==> config.mk <==
export PLATFORM = asap7
export DESIGN_NAME = credit_rx_port
export DESIGN_NICKNAME = d
export VERILOG_FILES = /design/src/rtl/noc_pkg.sv /design/src/rtl/credit_fifo.sv /design/src/rtl/credit_rx_port.sv
export SDC_FILE = /design/constraint.sdc
export NUM_CORES = 1
export LEC_CHECK = 0
export ABC_CLOCK_PERIOD_IN_PS = 218
export BUFFER_PORTS_ARGS = -buffer_cell BUFx2_ASAP7_75t_R
export CAP_MARGIN = 10
export CORE_UTILIZATION = 50
export CORNER = BC
export DETAILED_ROUTE_END_ITERATION = 10
export PLACE_DENSITY = 0.74
export SYNTH_ARGS = -nofsm -noshare
export SYNTH_HDL_FRONTEND = slang
export SYNTH_SLANG_ARGS = --single-unit
==> constraint.sdc <==
# times in ps, capacitances in fF
create_clock -name clk -period 218 [get_ports clk]
set_input_delay 10.9 -clock clk [delete_from_list [all_inputs] [get_ports clk]]
set_output_delay 10.9 -clock clk [all_outputs]
set_load 5 [all_outputs]
==> src/rtl/noc_pkg.sv <==
// noc_pkg: link-level constants and flit type shared by the PE-to-router link modules.
package noc_pkg;
    localparam int FLIT_W       = 20;
    localparam int CREDIT_DEPTH = 4;
    typedef logic [FLIT_W-1:0] flit_t;
endpackage

==> src/rtl/credit_fifo.sv <==
// credit_fifo: ring buffer with write/read pointers and occupancy count.
// push/pop arrive already qualified by the caller; head reads 0 when empty.
module credit_fifo
    import noc_pkg::*;
#(
    parameter int DATA_W = FLIT_W,
    parameter int DEPTH  = CREDIT_DEPTH,
    parameter int CNT_W  = 3
) (
    input  logic              clk,
    input  logic              RST,
    input  logic              push,
    input  logic [DATA_W-1:0] din,
    input  logic              pop,
    output logic              full,
    output logic              empty,
    output logic [DATA_W-1:0] head,
    output logic [CNT_W-1:0]  level
);
    localparam int PTR_W = (DEPTH > 1) ? $clog2(DEPTH) : 1;
    localparam logic [PTR_W-1:0] LAST_PTR = PTR_W'(DEPTH - 1);
    localparam logic [CNT_W-1:0] FULL_LVL = CNT_W'(DEPTH);

    logic [DATA_W-1:0] mem_q [DEPTH];
    logic [DATA_W-1:0] mem_d [DEPTH];
    logic [PTR_W-1:0]  wr_ptr_q, wr_ptr_d;
    logic [PTR_W-1:0]  rd_ptr_q, rd_ptr_d;
    logic [CNT_W-1:0]  level_q, level_d;

    always_comb begin
        mem_d = mem_q;
        if (push) mem_d[wr_ptr_q] = din;
        wr_ptr_d = !push ? wr_ptr_q : (wr_ptr_q == LAST_PTR) ? '0 : wr_ptr_q + 1'b1;
        rd_ptr_d = !pop ? rd_ptr_q : (rd_ptr_q == LAST_PTR) ? '0 : rd_ptr_q + 1'b1;
        level_d  = (push && !pop) ? level_q + 1'b1 :
                   (pop && !push) ? level_q - 1'b1 : level_q;
    end

    always_ff @(posedge clk) begin
        if (RST) begin
            mem_q    <= '{default: '0};
            wr_ptr_q <= '0;
            rd_ptr_q <= '0;
            level_q  <= '0;
        end else begin
            mem_q    <= mem_d;
            wr_ptr_q <= wr_ptr_d;
            rd_ptr_q <= rd_ptr_d;
            level_q  <= level_d;
        end
    end

    assign empty = (level_q == '0);
    assign full  = (level_q == FULL_LVL);
    assign head  = empty ? '0 : mem_q[rd_ptr_q];
    assign level = level_q;
endmodule

==> src/rtl/credit_rx_port.sv <==
// credit_rx_port: receive side of the credit link; buffers flits and returns one credit per drained flit.
// Define CREDIT_RX_OVF_CHECK_EN to add the sticky err_overflow output.
module credit_rx_port
    import noc_pkg::*;
#(
    parameter int DATA_W = FLIT_W,
    parameter int DEPTH  = CREDIT_DEPTH,
    parameter int CNT_W  = 3
) (
    input  logic              clk,
    input  logic              RST,
    input  logic [DATA_W-1:0] datain,
    input  logic              in_valid,
    output logic [DATA_W-1:0] dataout,
    output logic              out_valid,
    input  logic              out_ready,
    output logic              co,
    output logic [CNT_W-1:0]  level
`ifdef CREDIT_RX_OVF_CHECK_EN
    ,
    output logic              err_overflow
`endif
);
    logic push, pop, full, empty;
    logic co_q, co_d;

    // A full buffer still accepts a flit when the head leaves in the same cycle.
    assign pop  = !empty && out_ready;
    assign push = in_valid && (!full || pop);

    credit_fifo #(
        .DATA_W(DATA_W),
        .DEPTH (DEPTH),
        .CNT_W (CNT_W)
    ) u_fifo (
        .clk  (clk),
        .RST  (RST),
        .push (push),
        .din  (datain),
        .pop  (pop),
        .full (full),
        .empty(empty),
        .head (dataout),
        .level(level)
    );

    assign out_valid = !empty;

    always_comb co_d = pop;

    always_ff @(posedge clk) begin
        if (RST) co_q <= 1'b0;
        else     co_q <= co_d;
    end

    assign co = co_q;

`ifdef CREDIT_RX_OVF_CHECK_EN
    logic err_overflow_q, err_overflow_d;

    always_comb err_overflow_d = err_overflow_q || (in_valid && full && !pop);

    always_ff @(posedge clk) begin
        if (RST) err_overflow_q <= 1'b0;
        else     err_overflow_q <= err_overflow_d;
    end

    assign err_overflow = err_overflow_q;
`endif
endmodule
==> impl_metrics.py, run 1 <==
metrics = {
    "power": {
        "power_density_nw_per_um2": 31900,
        "vdd_drop_max_mv": 13.3,
        "p_leak_uw": 0.0496,
    },
    "timing": {
        "fin_crit_ps": 232,
        "drv_slew": 0,
        "rsz0062_at_grt": "yes",
        "fin_crit_sh": 1.06,
        "timing.fmax_ghz": 4.32,
        "slew_headroom": 0.688,
        "final_hold_viol_count": 0,
        "setup_violations": 7,
        "fin_ws_ps": -13.7,
        "fin_skew_ps": 3.26,
        "worstMarginPinSlew_ps": 99.7,
    },
    "synthesis": {
        "yosys_register_bits": 88,
        "syn_inst": 490,
        "yosys_warnings": 1,
        "syn_avg_cell_area_sq_um": 0.129,
        "yosysSeqAreaShare": 0.406,
        "syn-num-nets": 515,
        "syn_area_sq_um": 63.1,
        "ys_types": 26,
    },
    "clock_tree": {
        "cts_buffers": 9,
        "h-tree-depth": 3,
        "clockRootBuffer": "BUFx4",
        "insertion_delay_ps": 48,
        "cts.sinks": 88,
        "cts_tree": "built",
        "cts_max_path_buffers": 2,
        "cts.clk_slew.worst_paths_ps": 20,
    },
    "floorplan": {
        "core_sq_um": 124,
        "rows": 41,
        "initial_core_util": 0.510,
        "dieArea_sq_um": 175,
        "ios": 49,
        "die_h_microns": 13.2,
        "die_w_microns": 13.2,
    },
    "layout": {
        "fill_cells": 649,
        "fin_area_sq_um": 74.3,
        "area_delta_synth_final_pct": 17.6,
        "final_layout_size_suffix_gt1_frac": 0.510,
        "n_antenna_cell": 0,
        "nNetsFinal": 597,
    },
    "critical_path": {
        "path_delay_family": "flip-flops",
        "slowest_delay_ps": 55,
        "cp_cell_sequence": "BUFx12f > NAND2x1 > OA211x2 > OA21x2 > BUFx2",
        "r2r_start": "u_fifo.level[2]",
        "cp_max_fo": 42,
        "start_kind": "flip-flop",
        "cp_data_arrival_time_ps": 221,
        "endpoint_kind": "primary output",
        "crit_buf_inv": 2,
        "required_ps": 207,
        "crit_type": "flip-flop to primary output",
        "worstReg2RegEnd": "u_fifo.level[2]",
        "reg2reg_setup_slack_ps": 5,
        "slowest_stage": "DFFHQNx2",
        "rr_worst_depth": 9,
        "cp.depth": 5,
    },
    "global_route": {
        "grt_pass1_wl_mm": 1.97,
        "track_usage": 0.0854,
        "grt_overflow_total": 0,
        "grt_pass1_vias": 4400,
        "grt_max_degree": 64,
    },
    "hold_path": {
        "hold_depth": 4,
        "min_to": "co",
        "worstHoldPathType": "input pin to flip-flop",
        "min_from": "out_ready",
    },
    "route": {
        "wl_mm": 1.23,
        "via_per_inst": 7.08,
        "wl_m2_microns": 473,
        "num_vias": 4658,
        "drt_iter0_markers": 120,
        "antenna_left": 0,
        "dr_wl_m3_microns": 599,
        "detail_route.wl_per_cell_microns": 1.86,
        "drc": 0,
        "first_pass_iters": 4,
        "m4_length_microns": 114,
    },
    "run": {
        "maxCapViolCount": 0,
    },
    "place": {
        "pre_cts_ws_ps": 19.1,
        "place_area_sq_um": 67.4,
        "port_buffers": 48,
        "place_congestion": 0.519,
        "hpwl_microns": 768,
    },
    "run_status": {
        "violations": "setup timing",
        "outcome": "finished, violations left",
    },
}
-- cells by family (layout without fill, tap and decap cells) --
family,count (synthesis),in the layout,share of synthesized area
buf+inv,99,185,0.0965
compound gates,176,176,0.314
xor+xnor,2,2,0.00508
fa+ha+maj,1,1,0.00323
flops,88,88,0.406
simple gates,124,124,0.174
-- per-stage QoR --
| stage | TNS [ps] | total power, uW | hold slack, ps | cells | utilization |
|---|---|---|---|---|---|
| after global routing | -23.9 | 2440 | 5.61 | 658 | 0.600 |
| final | -58.7 | 2370 | 7.08 | 658 | 0.600 |
| after detailed placement | 0 | 1860 | 25.7 | 592 | 0.545 |
| after global placement | 0 | 1850 | 25.8 | 592 | 0.545 |
| after CTS | 0 | 2240 | 5.48 | 653 | 0.585 |
| after floorplan | 0 | 1690 | 22.0 | 490 | - |
-- flip-flops by register name, summed over array words and instances, names as in the netlist --
register / flops
u_fifo.wr_ptr_q: 2
u_fifo.rd_ptr_q: 2
u_fifo.mem_q: 80
u_fifo.level: 3
co: 1
-- worst max-delay path by stage --
stage	slack [ps]	from	endpoint
global placement	23	u_fifo.level[2]	u_fifo.level[2]
floorplan	0.8	u_fifo.level[0]	u_fifo.level[2]
detailed placement	19	u_fifo.level[2]	u_fifo.level[2]
CTS	4	u_fifo.rd_ptr_q[0]	dataout[9]
global route	-3	u_fifo.rd_ptr_q[0]	dataout[4]
finish	-14	u_fifo.rd_ptr_q[0]	dataout[17]
-- synth_stat cells, drive strengths merged --
master    n  area (sq um)
NOR2      2         0.175
AO21     21          1.84
NOR3      1         0.160
DFFHQN   88          25.7
BUF      48          3.86
AO32      1         0.117
XNOR2     1         0.160
AO211     2         0.467
AND4      1         0.102
NAND2   104          9.10
INV      51          2.23
XOR2      1         0.160
OR2       3         0.262
NAND3     1         0.160
AOI21     4         0.467
OR3       2         0.175
AND3      6         0.525
OAI21     4         0.467
AND2      4         0.350
OA33      1         0.146
FA        1         0.204
OA211   121          14.1
OA21     22          2.25
-- where the power goes --
group          total, uW  internal, uW  switching [uW]
logic               1240           611             628
clock network        366           162             204
registers            762           713            48.4
total               2370          1490             880
-- metal layers --
metal | part of all wire | GRT usage
M2 | 0.39 | 0.192
M3 | 0.49 | 0.172
M4 | 0.093 | 0.0263
M5 | 0.031 | 0.0266
M6 | 0 | 0
M7 | 0 | 0
-- tightest hold or removal path, delay by kind of cell --
kind / cells / cell delay, ps
buffers and inverters: 3 / 47
and+or+nand+nor: 1 / 10
-- final cells by class --
cell class / count / area (sq um) / area share
Multi-Input combinational cell: 303 / 31.6 / 0.426
Clock inverter: 2 / 0.146 / 0.00196
Tap cell: 82 / 2.39 / 0.0322
Clock buffer: 13 / 1.46 / 0.0196
Timing Repair Buffer: 119 / 10.7 / 0.144
Sequential cell: 88 / 25.7 / 0.346
Inverter: 51 / 2.25 / 0.0302
-- what timing repair did --
| action | CTS | global route |
|---|---|---|
| hold buffers | 46 | 0 |
| setup buffers | 0 | 1 |
| endpoints found under the hold margin | 86 | 0 |
| gates resized for setup | 3 | 38 |
| cloned | 0 | 4 |
| pin swaps | 0 | 3 |
| setup endpoints to repair | 20 | 17 |
-- layout by cell type (no fill, tap or decap), types with 3 or more instances in the layout --
master	count
BUFx4f	3
AND3x1	6
INVx1	50
BUFx4	10
BUFx12f	4
AO21x1	21
BUFx6f	13
NAND2x1	102
AOI21x1	4
OAI21x1	4
OR2x2	3
BUFx2	84
BUFx3	17
DFFHQNx1	87
OA211x2	121
AND2x2	4
OA21x2	22
No activity file was read; power rests on OpenSTA's default activity.
==> run 2: changes to the inputs <==
--- a/config.mk
+++ b/config.mk
@@ -5,13 +5,13 @@
 export SDC_FILE = /design/constraint.sdc
 export NUM_CORES = 1
 export LEC_CHECK = 0
-export ABC_CLOCK_PERIOD_IN_PS = 218
+export ABC_CLOCK_PERIOD_IN_PS = 220
 export BUFFER_PORTS_ARGS = -buffer_cell BUFx2_ASAP7_75t_R
 export CAP_MARGIN = 10
 export CORE_UTILIZATION = 50
 export CORNER = BC
 export DETAILED_ROUTE_END_ITERATION = 10
-export PLACE_DENSITY = 0.74
+export PLACE_DENSITY = 0.71
 export SYNTH_ARGS = -nofsm -noshare
 export SYNTH_HDL_FRONTEND = slang
 export SYNTH_SLANG_ARGS = --single-unit
==> constraint.sdc (replaced) <==
# times in ps, capacitances in fF
create_clock -name clk -period 220 [get_ports clk]
set_input_delay 11 -clock clk [delete_from_list [all_inputs] [get_ports clk]]
set_output_delay 11 -clock clk [all_outputs]
set_load 5 [all_outputs]
==> impl_metrics.py, run 2 (synthesized netlist as in run 1, its figures left out) <==
metrics = {
    "clock_tree": {
        "clockRootBuffer": "BUFx4",
        "cts_max_path_buffers": 2,
        "cts_buffers": 9,
        "h-tree-depth": 3,
        "cts.sinks": 88,
        "cts_tree": "built",
        "insertion_delay_ps": 47,
        "cts.clk_slew.worst_paths_ps": 19,
    },
    "layout": {
        "fin_util": 0.584,
        "final_cell_mix": "OA211x2, NAND2x1, BUFx2",
        "ff_latch_area_sq_um": 25.7,
        "multi_input_area_sq_um": 31.5,
        "fin_cells": 652,
        "nNetsFinal": 590,
        "largest_reg_flops": 80,
        "final_common_cell": "OA211x2",
        "n_antenna_cell": 0,
        "regMostFlops": "u_fifo.mem_q",
        "final_layout_size_suffix_gt1_frac": 0.502,
        "area_delta_synth_final_pct": 14.5,
        "fill_cells": 638,
        "fin_area_sq_um": 72.3,
    },
    "route": {
        "drt_iter0_markers": 119,
        "drc": 0,
        "detail_route.wl_per_cell_microns": 1.80,
        "wl_mm": 1.17,
        "antenna_left": 0,
        "num_vias": 4679,
        "first_pass_iters": 4,
        "via_per_inst": 7.18,
    },
    "critical_path": {
        "crit_type": "flip-flop to primary output",
        "endpoint_kind": "primary output",
        "start_kind": "flip-flop",
        "required_ps": 209,
        "crit_end": "dataout[6]",
        "r2r_start": "u_fifo.level[1]",
        "worstReg2RegEnd": "u_fifo.level[2]",
        "rr_worst_depth": 8,
        "critical_path.startpoint": "u_fifo.rd_ptr_q[0]",
        "reg2reg_setup_slack_ps": 23,
        "cp_data_arrival_time_ps": 203,
        "cp_max_fo": 52,
    },
    "timing": {
        "drv_slew": 0,
        "setup_violations": 0,
        "timing.fmax_ghz": 4.67,
        "fin_crit_ps": 214,
        "worstMarginPinSlew_ps": 113,
        "fin_tns_setup_ps": 0,
        "fin_ws_ps": 5.80,
        "final_hold_viol_count": 0,
        "fin_skew_ps": 2.61,
        "slew_headroom": 0.647,
        "rsz0062_at_grt": "no",
        "fin_crit_sh": 0.974,
    },
    "place": {
        "hpwl_microns": 725,
        "place_area_sq_um": 67.1,
        "place_congestion": 0.509,
        "place_inst": 590,
        "port_buffers": 48,
        "pre_cts_ws_ps": 25.2,
    },
    "global_route": {
        "grt_pass1_vias": 4369,
        "grt_pass1_wl_mm": 1.96,
        "grt_max_degree": 56,
        "grt_overflow_total": 0,
        "track_usage": 0.0840,
    },
    "run": {
        "maxCapViolCount": 0,
    },
    "power": {
        "power_density_nw_per_um2": 30600,
        "clockPowerShare": 0.163,
        "swShare": 0.380,
        "vdd_drop_max_mv": 14.3,
        "combPwrFrac": 0.498,
        "intPower_uw": 1370,
        "pwr-share-seq": 0.339,
        "p_switching_uw": 842,
        "p_leak_uw": 0.0465,
    },
    "run_status": {
        "outcome": "finished clean",
    },
    "floorplan": {
        "core_sq_um": 124,
        "ios": 49,
        "die_h_microns": 13.2,
        "dieArea_sq_um": 175,
        "die_w_microns": 13.2,
        "initial_core_util": 0.510,
        "rows": 41,
    },
    "hold_path": {
        "worstHoldPathType": "input pin to flip-flop",
    },
}
[run 2: cell count changes in the layout (fill, tap and decap cells not counted)]
| cell | previous run | this run |
|---|---|---|
| BUFx2 | 84 | 97 |
| BUFx6f | 13 | 4 |
| BUFx3 | 17 | 13 |
| BUFx12f | 4 | 1 |
| BUFx4f | 3 | 1 |
| NAND2x1 | 102 | 104 |
| NAND2x2 | 2 | 0 |
| BUFx4 | 10 | 9 |
[run 2: cell type report]
| type | count | area share |
|---|---|---|
| tap | 82 | 0.0331 |
| timing repair buffer | 112 | 0.122 |
| multi-input combinational | 303 | 0.436 |
| sequential | 88 | 0.355 |
| clock buffer | 14 | 0.0206 |
| clock inverter | 2 | 0.00202 |
| inverter | 51 | 0.0311 |
[run 2: power by group through the flow]
stage	clock network [uW]	logic (uW)	registers, uW
3_3_place_gp	0	1060	770
5_1_grt	381	1150	753
3_5_place_dp	0	1070	771
6_report	362	1100	750
4_1_cts	366	1090	748
2_1_floorplan	0	904	773
[run 2: repair_timing]
item / CTS / global route
setup endpoints to repair: 20 / 20
cloned: 0 / 0
setup buffers: 0 / 0
pin swaps: 0 / 0
endpoints found under the hold margin: 86 / 0
hold buffers: 46 / 0
resized for setup: 1 / 9
[run 2: per-stage QoR]
stage          power (uW)  hold WS (ps)
6_report             2220          2.30
5_1_grt              2280         0.421
4_1_cts              2210         0.479
3_5_place_dp         1840          25.9
3_3_place_gp         1830          25.3
2_1_floorplan        1680          22.1
[run 2: worst min path at each step]
stage / start / to / slack (ps) / cells after the start
after global routing: in_valid / u_fifo.level[2] / 0.4 / 4
after floorplan: datain[0] / u_fifo.mem_q[0] / 22 / 1
after detailed placement: RST / u_fifo.level[0] / 26 / 2
after global placement: RST / u_fifo.level[0] / 25 / 2
final: in_valid / u_fifo.level[2] / 2 / 4
after CTS: in_valid / u_fifo.level[2] / 0.5 / 4
[run 2: layer usage]
metal	wire length, microns	part of all wire	vias up	global-route usage
M6	0	0	0	0
M2	469	0.40	2549	0.193
M4	96	0.082	36	0.0227
M5	39	0.033	0	0.0308
M7	0	0	-	0
M1	-	-	1837	-
M3	567	0.48	257	0.165
[run 2: worst max-delay path, stage by stage (launching register included)]
cell	delay, ps
DFFHQNx2	50
BUFx12f	24
NAND2x1	16
OA211x2	21
OA21x2	15
BUFx2	19
==> run 3: changes to the inputs <==
--- a/config.mk
+++ b/config.mk
@@ -8,10 +8,9 @@
 export ABC_CLOCK_PERIOD_IN_PS = 220
 export BUFFER_PORTS_ARGS = -buffer_cell BUFx2_ASAP7_75t_R
 export CAP_MARGIN = 10
-export CORE_UTILIZATION = 50
+export CORE_UTILIZATION = 39
 export CORNER = BC
 export DETAILED_ROUTE_END_ITERATION = 10
-export PLACE_DENSITY = 0.71
 export SYNTH_ARGS = -nofsm -noshare
 export SYNTH_HDL_FRONTEND = slang
 export SYNTH_SLANG_ARGS = --single-unit
==> impl_metrics.py, run 3 (synthesized netlist as in run 1, its figures left out) <==
metrics = {
    "power": {
        "vdd_drop_max_mv": 7.35,
        "p_leak_uw": 0.0475,
        "p_total_uw": 2220,
        "power_density_nw_per_um2": 30400,
    },
    "clock_tree": {
        "h-tree-depth": 3,
        "cts_setup_buffers": 0,
        "cts.sinks": 88,
        "cts_max_path_buffers": 2,
        "cts_tree": "built",
        "insertion_delay_ps": 48,
        "cts.clk_slew.worst_paths_ps": 19,
        "clockRootBuffer": "BUFx4",
        "cts_buffers": 9,
    },
    "floorplan": {
        "ios": 49,
        "rows": 46,
        "die_h_microns": 14.7,
        "dieArea_sq_um": 217,
        "core_sq_um": 158,
        "initial_core_util": 0.401,
        "die_w_microns": 14.7,
    },
    "critical_path": {
        "required_ps": 209,
        "crit_buf_inv": 2,
        "path_delay_family": "flip-flops",
        "slowest_stage": "DFFHQNx2",
        "start_kind": "flip-flop",
        "cp_max_fo": 24,
        "endpoint_kind": "primary output",
        "cp_data_arrival_time_ps": 207,
        "cp_cell_sequence": "BUFx16f > NAND2x1 > OA211x2 > OA21x2 > BUFx2",
        "slowest_delay_ps": 56,
        "crit_type": "flip-flop to primary output",
    },
    "timing": {
        "fin_ws_ps": 1.72,
        "rsz0062_at_grt": "yes",
        "fin_crit_ps": 218,
        "setup_violations": 0,
        "slew_headroom": 0.684,
        "fin_crit_sh": 0.992,
        "drv_slew": 0,
        "final_hold_viol_count": 0,
        "fin_skew_ps": 2.66,
        "worstMarginPinSlew_ps": 101,
        "timing.fmax_ghz": 4.58,
    },
    "layout": {
        "n_antenna_cell": 0,
        "nNetsFinal": 591,
        "largest_reg_flops": 80,
        "area_delta_synth_final_pct": 15.6,
        "final_common_cell": "OA211x2",
        "final_cell_mix": "OA211x2, NAND2x1, BUFx2",
        "regMostFlops": "u_fifo.mem_q",
        "final_layout_size_suffix_gt1_frac": 0.502,
    },
    "place": {
        "pre_cts_ws_ps": 19.5,
        "port_buffers": 48,
        "place_congestion": 0.528,
        "hpwl_microns": 781,
    },
    "global_route": {
        "grt_max_degree": 65,
        "grt_pass1_vias": 4297,
        "use_m2": 0.169,
        "m3_usage": 0.144,
        "grt_pass1_wl_mm": 2.01,
        "grt_overflow_total": 0,
        "track_usage": 0.0730,
        "use_m4": 0.0209,
        "top_usage_layer": "M2",
    },
    "route": {
        "drc": 0,
        "detail_route.wl_per_cell_microns": 1.92,
        "antenna_left": 0,
        "wl_mm": 1.27,
        "num_vias": 4630,
        "first_pass_iters": 4,
        "via_per_inst": 6.99,
        "drt_iter0_markers": 70,
    },
    "hold_path": {
        "worstHoldPathType": "input pin to flip-flop",
    },
    "run_status": {
        "outcome": "finished clean",
    },
    "run": {
        "maxCapViolCount": 0,
    },
}
[run 3: repair_timing]
item | CTS | global route
endpoints found under the setup margin | 20 | 20
resized for setup | 4 | 9
pin swaps | 0 | 0
cloned | 0 | 1
endpoints found under the hold margin | 86 | 0
hold buffers | 47 | 0
[run 3: area by class of cell]
type / instances / area [sq um]
inverter: 51 / 2.25
timing repair buffer: 113 / 9.40
multi-input combinational: 303 / 31.5
sequential: 88 / 25.7
fill: 810 / 84.6
clock buffer: 15 / 1.44
tap: 92 / 2.68
[run 3: worst reg2reg max path: stages (launching register included)]
cell	delay [ps]
DFFHQNx1	39
BUFx3	23
NAND3x2	18
AOI21x1	11
FAx1	27
NOR2x1	14
AND2x2	17
OA33x2	26
AOI21x1	9
BUFx2	14
[run 3: final timing paths]
kind,from,endpoint,slack [ps],depth (start not counted)
worst max-delay path,u_fifo.rd_ptr_q[0],dataout[8],2,5
worst min-delay path,out_ready,co,7,4
worst max register to register,u_fifo.level[1],u_fifo.level[2],15,9
worst min register to register,u_fifo.mem_q[15],u_fifo.mem_q[15],57,2
[run 3: power by group]
part           internal [uW]  switching (uW)  total (uW)  leakage (uW)
combinational            525             602        1130        0.0320
clock                    143             196         339       0.00103
sequential               707            47.0         754        0.0144
total                   1380             845        2220        0.0475
[run 3: through the flow]
stage	TNS, ps	hold slack [ps]	utilization	area [sq um]	instances
floorplan	0	22.1	-	63.4	490
global placement	0	26.2	0.428	67.5	599
detailed placement	0	26.4	0.428	67.5	599
CTS	0	6.17	0.460	72.4	661
global route	-26.4	5.90	0.463	73.0	662
finish	0	7.33	0.463	73.0	662
[run 3: per-layer routing]
layer / share of wire / wire length [microns]
M7: 0 / 0
M6: 0 / 0
M5: 0.029 / 37
M4: 0.074 / 94
M3: 0.48 / 610
M2: 0.42 / 533
